### src/rtl/verb_row_decoder.sv
`timescale 1ns/1ps
// verb_row_decoder
//
// Streams ASCII verb vector rows, one byte per handshake, and hands out one
// decoded binary field per output beat. A row is a line of space-separated
// binary fields terminated by '\n', for example "0101 1 110\n". Carriage
// returns are ignored. Any other byte, or a field or row that does not fit,
// discards the remainder of the row.
//
// Ports
//   clk, rst_n           single rising-edge clock, async active-low reset
//   s_valid/s_ready      input byte handshake, s_data is the ASCII byte
//   m_valid/m_ready      output beat handshake (single-entry register)
//   m_data               field value, right-aligned, zero-extended
//   m_len                number of digits in the field (0 on trailing space)
//   m_index              field position within the row, from 0
//   m_last               this field ends the row
//   err_char             1-cycle pulse, illegal byte seen
//   err_ovf              1-cycle pulse, field or row too long
//   row_abort            1-cycle pulse, current row is being discarded
//   row_count            complete rows emitted, wraps at 2^16
module verb_row_decoder #(
  parameter int FIELD_W    = 32,
  parameter int MAX_FIELDS = 16,
  localparam int LEN_W     = $clog2(FIELD_W + 1),
  localparam int IDX_W     = $clog2(MAX_FIELDS)
) (
  input  logic               clk,
  input  logic               rst_n,
  input  logic               s_valid,
  output logic               s_ready,
  input  logic [7:0]         s_data,
  output logic               m_valid,
  input  logic               m_ready,
  output logic [FIELD_W-1:0] m_data,
  output logic [LEN_W-1:0]   m_len,
  output logic [IDX_W-1:0]   m_index,
  output logic               m_last,
  output logic               err_char,
  output logic               err_ovf,
  output logic               row_abort,
  output logic [15:0]        row_count
);

  typedef enum logic {ST_FIELD, ST_SKIP} state_t;

  localparam logic [7:0] CH_0  = 8'h30;
  localparam logic [7:0] CH_1  = 8'h31;
  localparam logic [7:0] CH_SP = 8'h20;
  localparam logic [7:0] CH_NL = 8'h0A;
  localparam logic [7:0] CH_CR = 8'h0D;

  localparam logic [LEN_W-1:0] LEN_FULL = LEN_W'(FIELD_W);
  localparam logic [LEN_W-1:0] LEN_ONE  = LEN_W'(1);
  localparam logic [IDX_W-1:0] IDX_LAST = IDX_W'(MAX_FIELDS - 1);
  localparam logic [IDX_W-1:0] IDX_ONE  = IDX_W'(1);

  state_t             state_q, state_n;
  logic [FIELD_W-1:0] acc_q, acc_n;
  logic [LEN_W-1:0]   len_q, len_n;
  logic [IDX_W-1:0]   idx_q, idx_n;
  logic               ready_en_q;
  logic               mv_q, mv_n;
  logic [FIELD_W-1:0] md_q, md_n;
  logic [LEN_W-1:0]   ml_q, ml_n;
  logic [IDX_W-1:0]   mi_q, mi_n;
  logic               mlast_q, mlast_n;
  logic               err_char_q, err_char_n;
  logic               err_ovf_q, err_ovf_n;
  logic               abort_q, abort_n;
  logic [15:0]        rows_q, rows_n;
  logic               accept;

  // ready_en_q keeps s_ready low throughout reset and for the first edge
  // after release; afterwards a byte is taken whenever the output slot is
  // free or is being emptied this cycle, so an emit never overwrites a beat.
  assign s_ready = ready_en_q & (~mv_q | m_ready);
  assign accept  = s_valid & s_ready;

  assign m_valid   = mv_q;
  assign m_data    = md_q;
  assign m_len     = ml_q;
  assign m_index   = mi_q;
  assign m_last    = mlast_q;
  assign err_char  = err_char_q;
  assign err_ovf   = err_ovf_q;
  assign row_abort = abort_q;
  assign row_count = rows_q;

  always_ff @(posedge clk or negedge rst_n) begin
    if (!rst_n) begin
      state_q    <= ST_FIELD;
      acc_q      <= '0;
      len_q      <= '0;
      idx_q      <= '0;
      ready_en_q <= 1'b0;
      mv_q       <= 1'b0;
      md_q       <= '0;
      ml_q       <= '0;
      mi_q       <= '0;
      mlast_q    <= 1'b0;
      err_char_q <= 1'b0;
      err_ovf_q  <= 1'b0;
      abort_q    <= 1'b0;
      rows_q     <= '0;
    end else begin
      state_q    <= state_n;
      acc_q      <= acc_n;
      len_q      <= len_n;
      idx_q      <= idx_n;
      ready_en_q <= 1'b1;
      mv_q       <= mv_n;
      md_q       <= md_n;
      ml_q       <= ml_n;
      mi_q       <= mi_n;
      mlast_q    <= mlast_n;
      err_char_q <= err_char_n;
      err_ovf_q  <= err_ovf_n;
      abort_q    <= abort_n;
      rows_q     <= rows_n;
    end
  end

  // Byte interpretation. An output beat is loaded only on an accepted
  // delimiter, and acceptance implies the output slot is free this edge.
  always_comb begin
    state_n    = state_q;
    acc_n      = acc_q;
    len_n      = len_q;
    idx_n      = idx_q;
    mv_n       = mv_q & ~m_ready;
    md_n       = md_q;
    ml_n       = ml_q;
    mi_n       = mi_q;
    mlast_n    = mlast_q;
    err_char_n = 1'b0;
    err_ovf_n  = 1'b0;
    abort_n    = 1'b0;
    rows_n     = rows_q;

    if (accept) begin
      case (state_q)
        ST_FIELD: begin
          if (s_data == CH_0 || s_data == CH_1) begin
            if (len_q == LEN_FULL) begin
              err_ovf_n = 1'b1;
              abort_n   = 1'b1;
              state_n   = ST_SKIP;
            end else begin
              acc_n = {acc_q[FIELD_W-2:0], s_data[0]};
              len_n = len_q + LEN_ONE;
            end
          end else if (s_data == CH_SP) begin
            // Empty fields (repeated spaces) are simply collapsed.
            if (len_q != '0) begin
              if (idx_q == IDX_LAST) begin
                err_ovf_n = 1'b1;
                abort_n   = 1'b1;
                state_n   = ST_SKIP;
              end else begin
                mv_n    = 1'b1;
                md_n    = acc_q;
                ml_n    = len_q;
                mi_n    = idx_q;
                mlast_n = 1'b0;
                idx_n   = idx_q + IDX_ONE;
                acc_n   = '0;
                len_n   = '0;
              end
            end
          end else if (s_data == CH_NL) begin
            // A trailing space still owes the row its last beat, so a
            // zero-length beat is sent; a completely blank row sends nothing.
            if (len_q != '0 || idx_q != '0) begin
              mv_n    = 1'b1;
              md_n    = acc_q;
              ml_n    = len_q;
              mi_n    = idx_q;
              mlast_n = 1'b1;
              rows_n  = rows_q + 16'd1;
            end
            idx_n = '0;
            acc_n = '0;
            len_n = '0;
          end else if (s_data != CH_CR) begin
            err_char_n = 1'b1;
            abort_n    = 1'b1;
            state_n    = ST_SKIP;
          end
        end
        ST_SKIP: begin
          if (s_data == CH_NL) begin
            acc_n   = '0;
            len_n   = '0;
            idx_n   = '0;
            state_n = ST_FIELD;
          end
        end
        default: state_n = ST_FIELD;
      endcase
    end
  end

endmodule

### config.mk
export PLATFORM = asap7
export DESIGN_NAME = verb_row_decoder
export DESIGN_NICKNAME = d
export VERILOG_FILES = /design/src/rtl/verb_row_decoder.sv
export SDC_FILE = /design/constraint.sdc
export NUM_CORES = 1
export LEC_CHECK = 0
export ABC_AREA = 0
export ABC_CLOCK_PERIOD_IN_PS = 550
export BUFFER_PORTS_ARGS = -buffer_cell BUFx2_ASAP7_75t_R
export CAP_MARGIN = 40
export CORE_ASPECT_RATIO = 0.9
export CORE_MARGIN = 1
export CORE_UTILIZATION = 63
export CORNER = TC
export DETAILED_ROUTE_END_ITERATION = 10
export PLACE_DENSITY = 0.86
export SKIP_CTS_REPAIR_TIMING = 1
export SYNTH_ARGS = -nofsm -noshare
export SYNTH_HDL_FRONTEND = slang
export SYNTH_SLANG_ARGS = --single-unit
### constraint.sdc
# times in ps, capacitances in fF
create_clock -name clk -period 550 [get_ports clk]
set_input_delay 110 -clock clk [delete_from_list [all_inputs] [get_ports clk]]
set_output_delay 110 -clock clk [all_outputs]
set_load 1 [all_outputs]
==> results.cfg, run 1 <==
[logic_synthesis]
yosysSeqAreaShare = 0.554
syn_area_um2 = 73.3
ys.flop_type = DFFASRHQNx1
synth_seq_cells = 107
synth_cell_types = 33
avgSynthCellArea_um2 = 0.160
ys_warn_count = 1
syn_inst = 458
async_flop_share = 1.00

[setup_path]
crit_start = len_q[3]$_DFFE_PN0P_
r2r_start = len_q[3]$_DFFE_PN0P_
reg2reg_to = m_data[15]$_DFFE_PN0P_
r2r_slack_ps = 144
critPathMaxFanout = 31
cp-start-kind = flip-flop
r2r_cells = 7
worst_setup_path_end_kind = flip-flop
cp.arrival_ps = 456
path_class = flip-flop to flip-flop
required_ps = 600

[die]
num_rows = 37
pin_count = 76
core_area_um2 = 113
chipHeight_um = 12.2
die_w_um = 13.4
start_util = 0.647
dieArea_um2 = 164

[cts]
clkSinkCount = 107
cts-root-buf = BUFx4
cts.path.max_buffers = 2
clkLatencyLatePin_ps = 67
clkTransAtPathRegs_ps = 30
htreeDepth = 3
numCtsBuffers = 9
cts_tree = done

[sta]
fmax_ghz = 2.46
hold_violations = 0
worst_pin_slew_ps = 139
tns_ps = 0
min_period_ps = 406
clock_skew_ps = 5.64
final.period_utilization = 0.738
maxSlewHeadroom = 0.565
rsz0062_at_grt = false
slew_viol_final = 0
setup_slack_ps = 144
setup_viol = 0

[finish]
area_delta_synth_final_pct = 16.8
drive_gt1_frac = 0.274
final_util = 0.755
fin_nets = 643
mostFrequentLayoutCell = TIEHIx1
final_cell_mix = 108 x TIEHIx1, 107 x DFFASRHQNx1, 81 x INVx1
diodes = 0
instances_no_fill = 710

[global_route]
gr-total-overflow = 0
grt_util_all_layers = 0.0910
gr-max-usage-layer = M2
grt_use_m4 = 0.0283
grt_pass1_wl_um = 1970
m3_usage = 0.182
grt_pass1_vias = 4360
grt_use_m2 = 0.204
grt_max_degree = 51

[pwr]
power.density_mw_per_mm2 = 4230
worst_ir_drop_vdd_v = 0.00149
power.total_uw = 362
leakagePower_uw = 0.0668

[placement]
dp_cells = 694
dp_slack_ps = 124
hpwl_um = 864
routabilityCongestion = 0.525
io_buffers = 75

[status]
outcome = finished, final reports clean

[detailed_routing]
routed_via_density = 6.53
via_count = 4638
drt-pass1-iter-count = 4
wl_um = 1170
ant_nets = 0
wl_per_cell_um = 1.65
drc = 0
dr.first_iter.drc_count = 119

[worst_hold_path]
min_path_type = input pin to asynchronous set/reset pin

[job]
drv_cap = 0
-- cell usage after synthesis, types with 2 or more instances --
library cell,n,area (um2)
OAI22x1,32,4.67
BUFx6f,2,0.292
OR2x2,5,0.437
NOR2x1,9,0.787
AND4x1,6,0.612
OAI21x1,12,1.40
BUFx4f,2,0.233
BUFx3,11,0.962
BUFx2,8,0.583
OR5x1,4,0.467
OR4x1,9,0.919
DFFASRHQNx1,107,40.6
AOI21x1,3,0.350
BUFx12f,3,0.787
OR3x1,17,1.49
AND5x1,3,0.350
XNOR2x2,12,1.92
AND2x2,8,0.700
OA21x2,47,4.80
AND3x1,6,0.525
INVx1,81,3.54
NAND2x1,52,4.55
AO21x1,8,0.700
AOI22x1,2,0.292
-- how the worst max path moves through the flow --
stage	end	slack, ps	cells past startpoint
after global routing	m_data[2]$_DFFE_PN0P_	134	7
after detailed placement	acc_q[17]$_DFFE_PN0P_	124	7
after floorplan	acc_q[10]$_DFFE_PN0P_	189	7
final	m_data[15]$_DFFE_PN0P_	144	7
after CTS	m_data[24]$_DFFE_PN0P_	149	7
after global placement	acc_q[20]$_DFFE_PN0P_	130	7
-- sequential cells by signal, summed over array words and instances (netlist names), 4 cells and up --
register	count
m_index	4
len_q	6
m_len	6
row_count	16
m_data	32
idx_q	4
acc_q	32
-- kinds of logic after synthesis --
logic type,after synthesis,share of synthesized area
DFF,107,0.554
buffers and inverters,107,0.0873
and+or+nand+nor,123,0.158
other,1,0.000597
xor gates and xnor gates,13,0.0287
AOI/OAI and AO/OA,107,0.172
-- report_power, final --
| group | total, uW | switching [uW] | internal [uW] |
|---|---|---|---|
| logic | 40.2 | 24.0 | 16.2 |
| clock network | 127 | 75.8 | 50.7 |
| registers | 195 | 16.6 | 179 |
| total | 362 | 116 | 246 |
-- per-stage QoR --
stage	instance area (um2)	hold WS, ps
finish	85.6	50.9
global route	85.6	49.4
CTS	85.6	51.5
detailed placement	83.8	57.8
global placement	83.4	57.4
floorplan	78.0	55.1
-- worst max-delay path, cell delays in order (launching register included) --
cell	delay, ps
DFFASRHQNx1	98
AND5x2	61
AND3x1	33
NOR3x1	21
AO21x2	68
BUFx6f	49
NAND2x1	21
OA21x2	24
-- routing by layer --
| metal | routed length, um | share of wire |
|---|---|---|
| M5 | 48 | 0.041 |
| M6 | 0 | 0 |
| M3 | 588 | 0.50 |
| M2 | 417 | 0.36 |
| M7 | 0 | 0 |
| M4 | 117 | 0.10 |
-- final cells by class --
| class | count | area (um2) |
|---|---|---|
| inverter | 81 | 3.54 |
| tie | 108 | 4.72 |
| timing repair buffer | 81 | 6.53 |
| clock inverter | 4 | 0.379 |
| fill | 576 | 27.7 |
| clock buffer | 12 | 1.40 |
| multi-input combinational | 243 | 26.3 |
| tap | 74 | 2.16 |
| sequential | 107 | 40.6 |
No activity file was read; power rests on OpenSTA's default activity.
==> run 2, diff against run 1 <==
--- a/config.mk
+++ b/config.mk
@@ -5,16 +5,16 @@
 export SDC_FILE = /design/constraint.sdc
 export NUM_CORES = 1
 export LEC_CHECK = 0
-export ABC_AREA = 0
-export ABC_CLOCK_PERIOD_IN_PS = 550
+export ABC_AREA = 1
+export ABC_CLOCK_PERIOD_IN_PS = 330
 export BUFFER_PORTS_ARGS = -buffer_cell BUFx2_ASAP7_75t_R
 export CAP_MARGIN = 40
 export CORE_ASPECT_RATIO = 0.9
 export CORE_MARGIN = 1
-export CORE_UTILIZATION = 63
+export CORE_UTILIZATION = 54
 export CORNER = TC
 export DETAILED_ROUTE_END_ITERATION = 10
-export PLACE_DENSITY = 0.86
+export PLACE_DENSITY = 0.78
 export SKIP_CTS_REPAIR_TIMING = 1
 export SYNTH_ARGS = -nofsm -noshare
 export SYNTH_HDL_FRONTEND = slang
==> constraint.sdc (replaced) <==
# times in ps, capacitances in fF
create_clock -name clk -period 330 [get_ports clk]
set_input_delay 66 -clock clk [delete_from_list [all_inputs] [get_ports clk]]
set_output_delay 66 -clock clk [all_outputs]
set_load 1 [all_outputs]
==> results.cfg, run 2 <==
[logic_synthesis]
synth_most_common_cell = OAI21x1
ys_top_cells_by_area = DFFASRHQNx1 42%, OAI21x1 24%, NOR2x1 5.9%
yosysTopAreaCell = DFFASRHQNx1
syn_inst = 678
ys.flop_type = DFFASRHQNx1
synth_cell_types = 29
avgSynthCellArea_um2 = 0.143
yosysSeqAreaShare = 0.418
async_flop_share = 1.00
ys_warn_count = 1
synth_common_cells = 203 x OAI21x1, 120 x INVx1, 107 x DFFASRHQNx1
synth_top_cell_area_share = 0.418
synth_seq_cells = 107
syn_area_um2 = 97.1

[detailed_routing]
dr.first_iter.drc_count = 107
drt-pass1-iter-count = 3
drc = 0
wl_m3_um = 889
via_count = 6325
wl_m4_um = 146
routed_via_density = 6.56
wl_um = 1690
wl_m2_um = 608
ant_nets = 0
wl_per_cell_um = 1.75

[sta]
rsz0062_at_grt = false
setup_viol = 0
worst_pin_slew_ps = 133
min_period_ps = 315
tns_ps = 0
clock_skew_ps = 5.27
hold_violations = 0
final.period_utilization = 0.956
maxSlewHeadroom = 0.584
slew_viol_final = 0
fmax_ghz = 3.17

[setup_path]
required_ps = 391
cp.arrival_ps = 377
path_class = flip-flop to flip-flop
r2r_slack_ps = 15
cp-start-kind = flip-flop
reg2reg_to = acc_q[17]$_DFFE_PN0P_
worst_setup_path_end_kind = flip-flop
critPathMaxFanout = 29
r2r_cells = 9
r2r_start = len_q[3]$_DFFE_PN0P_

[cts]
cts.path.max_buffers = 2
htreeDepth = 3
numCtsBuffers = 9
cts-root-buf = BUFx4
clkTransAtPathRegs_ps = 33
clkSinkCount = 107
clkLatencyLatePin_ps = 69
cts_tree = done

[die]
dieArea_um2 = 237
num_rows = 46
core_area_um2 = 175
die_w_um = 16.1
chipHeight_um = 14.7
pin_count = 76
start_util = 0.554

[pwr]
power.density_mw_per_mm2 = 4360
sw_frac_of_total = 0.341
clkPwrFrac = 0.467
p_seq_frac = 0.444
leakagePower_uw = 0.0920
worst_ir_drop_vdd_v = 0.00244
intPower_uw = 320
power.switching_uw = 165
p_comb_frac = 0.089
power.total_uw = 485

[worst_hold_path]
min_path_type = input pin to asynchronous set/reset pin

[finish]
multi_input_area_um2 = 46.8
fin_nets = 879
regArea_um2 = 40.6
final_cell_mix = 203 x OAI21x1, 120 x INVx1, 108 x TIEHIx1
nFillCells = 888
diodes = 0
drive_gt1_frac = 0.206
mostFrequentLayoutCell = OAI21x1
area_delta_synth_final_pct = 14.8

[global_route]
grt_pass1_wl_um = 2830
grt_max_degree = 44
grt_util_all_layers = 0.0902
gr-total-overflow = 0
grt_pass1_vias = 6194

[status]
outcome = finished, final reports clean

[placement]
routabilityCongestion = 0.542
io_buffers = 75
hpwl_um = 1240

[job]
drv_cap = 0
## run 2: cell types whose count changed after synthesis, sizes merged, moves of 17 or more
cell and delta:
OA21 -47, NOR2 +63, OAI21 +191, INV +45, OR3 -17, XOR2 +19
AOI21 +39, OAI22 -32
## run 2: layer usage
layer | up-vias | share of wire | global-route usage
M3 | 306 | 0.53 | 0.192
M5 | 0 | 0.028 | 0.0187
M6 | 0 | 0 | 0
M2 | 3553 | 0.36 | 0.199
M4 | 60 | 0.086 | 0.0283
M7 | - | 0 | 0
M1 | 2406 | - | -
## run 2: cells by family after synthesis
| kind of cell | after synthesis | share of synthesized area |
|---|---|---|
| compound gates | 246 | 0.295 |
| xor+xnor | 19 | 0.0314 |
| buf+inv | 161 | 0.0999 |
| flops | 107 | 0.418 |
| other cells | 1 | 0.000451 |
| simple gates | 144 | 0.155 |
## run 2: how the worst max path moves through the flow
| stage | start | end |
|---|---|---|
| 2_1_floorplan | len_q[0]$_DFFE_PN0P_ | m_data[22]$_DFFE_PN0P_ |
| 3_3_place_gp | s_data[6] | m_data[10]$_DFFE_PN0P_ |
| 3_5_place_dp | s_data[6] | idx_q[1]$_DFFE_PN0P_ |
| 4_1_cts | len_q[3]$_DFFE_PN0P_ | acc_q[9]$_DFFE_PN0P_ |
| 5_1_grt | len_q[3]$_DFFE_PN0P_ | acc_q[9]$_DFFE_PN0P_ |
| 6_report | len_q[3]$_DFFE_PN0P_ | acc_q[17]$_DFFE_PN0P_ |
## run 2: power by group through the flow
stage               sequential, uW  combinational [uW]  clock, uW
finish                         216                43.0        227
global route                   215                45.9        240
CTS                            216                42.7        229
detailed placement             224                42.7          0
global placement               224                42.3          0
floorplan                      224                27.5          0
## run 2: area by class of cell
| type | count | share of cell area |
|---|---|---|
| clock buffer | 13 | 0.0144 |
| clock inverter | 3 | 0.00458 |
| inverter | 126 | 0.0510 |
| multi-input combinational | 409 | 0.420 |
| sequential | 107 | 0.364 |
| tap | 92 | 0.0241 |
| tie | 108 | 0.0424 |
| timing repair buffer | 106 | 0.0798 |
## run 2: worst max-delay path: stages (launching register included)
cell,delay [ps]
DFFASRHQNx1,77
NAND2x1,26
NOR2x2,19
NAND2x2,19
INVx4,13
NOR2x2,15
NOR2x2,17
BUFx3,56
OAI21x1,34
OAI21x1,17
## run 2: metrics by stage
step	setup WS (ps)	instances	hold slack [ps]	area (um2)	util
2_1_floorplan	20.3	785	44.8	102	-
3_3_place_gp	16.9	948	56.1	109	0.624
3_5_place_dp	14.1	948	56.7	109	0.624
4_1_cts	18.9	964	3.39	111	0.637
5_1_grt	4.49	964	0.162	111	0.637
6_report	14.6	964	3.79	111	0.637
==> run 3, diff against run 2 <==
--- a/config.mk
+++ b/config.mk
@@ -5,16 +5,15 @@
 export SDC_FILE = /design/constraint.sdc
 export NUM_CORES = 1
 export LEC_CHECK = 0
-export ABC_AREA = 1
 export ABC_CLOCK_PERIOD_IN_PS = 330
 export BUFFER_PORTS_ARGS = -buffer_cell BUFx2_ASAP7_75t_R
 export CAP_MARGIN = 40
 export CORE_ASPECT_RATIO = 0.9
 export CORE_MARGIN = 1
-export CORE_UTILIZATION = 54
+export CORE_UTILIZATION = 52
 export CORNER = TC
 export DETAILED_ROUTE_END_ITERATION = 10
-export PLACE_DENSITY = 0.78
+export PLACE_DENSITY = 0.76
 export SKIP_CTS_REPAIR_TIMING = 1
 export SYNTH_ARGS = -nofsm -noshare
 export SYNTH_HDL_FRONTEND = slang
==> results.cfg, run 3 (synthesized netlist as in run 1, its figures left out) <==
[detailed_routing]
routed_via_density = 6.30
drt-pass1-iter-count = 2
wl_per_cell_um = 1.61
ant_nets = 0
wl_um = 1200
via_count = 4697
dr.first_iter.drc_count = 95
drc = 0

[placement]
io_buffers = 75
routabilityCongestion = 0.545
hpwl_um = 900
dp_slack_ps = -6.30

[sta]
setup_viol = 0
clock_skew_ps = 5.36
worst_pin_slew_ps = 128
maxSlewHeadroom = 0.599
slew_viol_final = 0
setup_slack_ps = 4.95
fmax_ghz = 3.08
min_period_ps = 325
final.period_utilization = 0.985
hold_violations = 0
tns_ps = 0
rsz0062_at_grt = true

[cts]
numCtsBuffers = 9
clkSinkCount = 107
clkLatencyLatePin_ps = 67
cts.path.max_buffers = 2
clkTransAtPathRegs_ps = 30
cts-root-buf = BUFx4
htreeDepth = 3
cts_tree = done

[die]
chipHeight_um = 13.3
start_util = 0.531
pin_count = 76
num_rows = 41
die_w_um = 14.5
core_area_um2 = 138
dieArea_um2 = 192

[finish]
nFillCells = 736
final_cell_mix = 108 x TIEHIx1, 107 x DFFASRHQNx1, 81 x INVx1
diodes = 0
area_delta_synth_final_pct = 20.1
fin_nets = 670
mostFrequentLayoutCell = TIEHIx1
drive_gt1_frac = 0.303

[setup_path]
path_class = flip-flop to flip-flop
crit_chain = OR4x1 -> OR3x1 -> OR5x1 -> OR4x1 -> XNOR2x2
worst_path_max_delay_cell = DFFASRHQNx1
cpPeakStageDelay_ps = 71
worstSetupPathDepth = 5
cp-start-kind = flip-flop
path_common_cell = OR4x1
r2r_cells = 5
required_ps = 380
cp.arrival_ps = 375
path_delay_family = simple AND/OR/NAND/NOR gates
crit_buf_inv = 0
worst_setup_path_end_kind = flip-flop
critPathMaxFanout = 6

[pwr]
worst_ir_drop_vdd_v = 0.00267
power.density_mw_per_mm2 = 6780
leakagePower_uw = 0.0719
power.total_uw = 597

[worst_hold_path]
min_path_type = input pin to asynchronous set/reset pin

[global_route]
grt_util_all_layers = 0.0798
grt_max_degree = 81
grt_pass1_vias = 4480
grt_pass1_wl_um = 2040
gr-total-overflow = 0

[status]
outcome = finished, final reports clean

[job]
drv_cap = 0
[run 3: cell types whose count changed in the layout (fill, tap and decap cells not counted), moves of 17 or more]
cell and delta:
AOI21x1 -39, INVx1 -39, NAND2x1 +19, NOR2x1 -56, OA21x2 +47, OAI21x1 -191
OAI22x1 +32, OR3x1 +17, XOR2x2 -19
[run 3: worst reg2reg max path: stages, from the launching register on]
cell and delay [ps]:
DFFASRHQNx1 71, OR4x1 51, OR3x1 45, OR5x1 67
OR4x1 45, XNOR2x2 30
[run 3: path summary, 6_finish.rpt]
path                                                from  slack (ps)                        end
worst max-delay path            row_count[2]$_DFFE_PN0P_           5  row_count[15]$_DFFE_PN0P_
worst min-delay path                               rst_n          17      m_data[6]$_DFFE_PN0P_
worst max register to register  row_count[2]$_DFFE_PN0P_           5  row_count[15]$_DFFE_PN0P_
worst min register to register        m_last$_DFFE_PN0P_          56         m_last$_DFFE_PN0P_
max in group asynchronous                          rst_n         204          err_ovf$_DFF_PN0_
min in group clk                                 m_ready          22          m_valid$_DFF_PN0_
[run 3: cell type report]
type,count,area (um2),area share
Multi-Input combinational cell,243,26.3,0.299
Clock buffer,11,1.20,0.0136
Tie cell,108,4.72,0.0537
Clock inverter,5,0.437,0.00497
Timing Repair Buffer,108,8.88,0.101
Inverter,81,3.54,0.0403
Tap cell,82,2.39,0.0272
Sequential cell,107,40.6,0.461
[run 3: stage by stage]
step | instances | util | hold slack [ps] | cell area [um2]
global placement | 725 | 0.623 | 57.0 | 86.0
global route | 745 | 0.637 | 14.1 | 88.0
CTS | 741 | 0.635 | 1.14 | 87.6
finish | 745 | 0.637 | 16.9 | 88.0
detailed placement | 725 | 0.623 | 57.7 | 86.0
floorplan | 565 | - | 44.8 | 78.0
[run 3: layer usage]
metal  global-route usage  vias up  routed length (um)
M1                      -     1784                   -
M5                 0.0293        0                  42
M4                 0.0258       49                 102
M6                      0        0                   0
M2                  0.181     2643                 449
M3                  0.159      221                 605
M7                      0        -                   0
[run 3: where the power goes]
| part | total (uW) | switching [uW] | internal, uW |
|---|---|---|---|
| clock network | 200 | 127 | 72.8 |
| registers | 320 | 22.6 | 298 |
| logic | 76.6 | 45.8 | 30.7 |
| total | 597 | 196 | 401 |
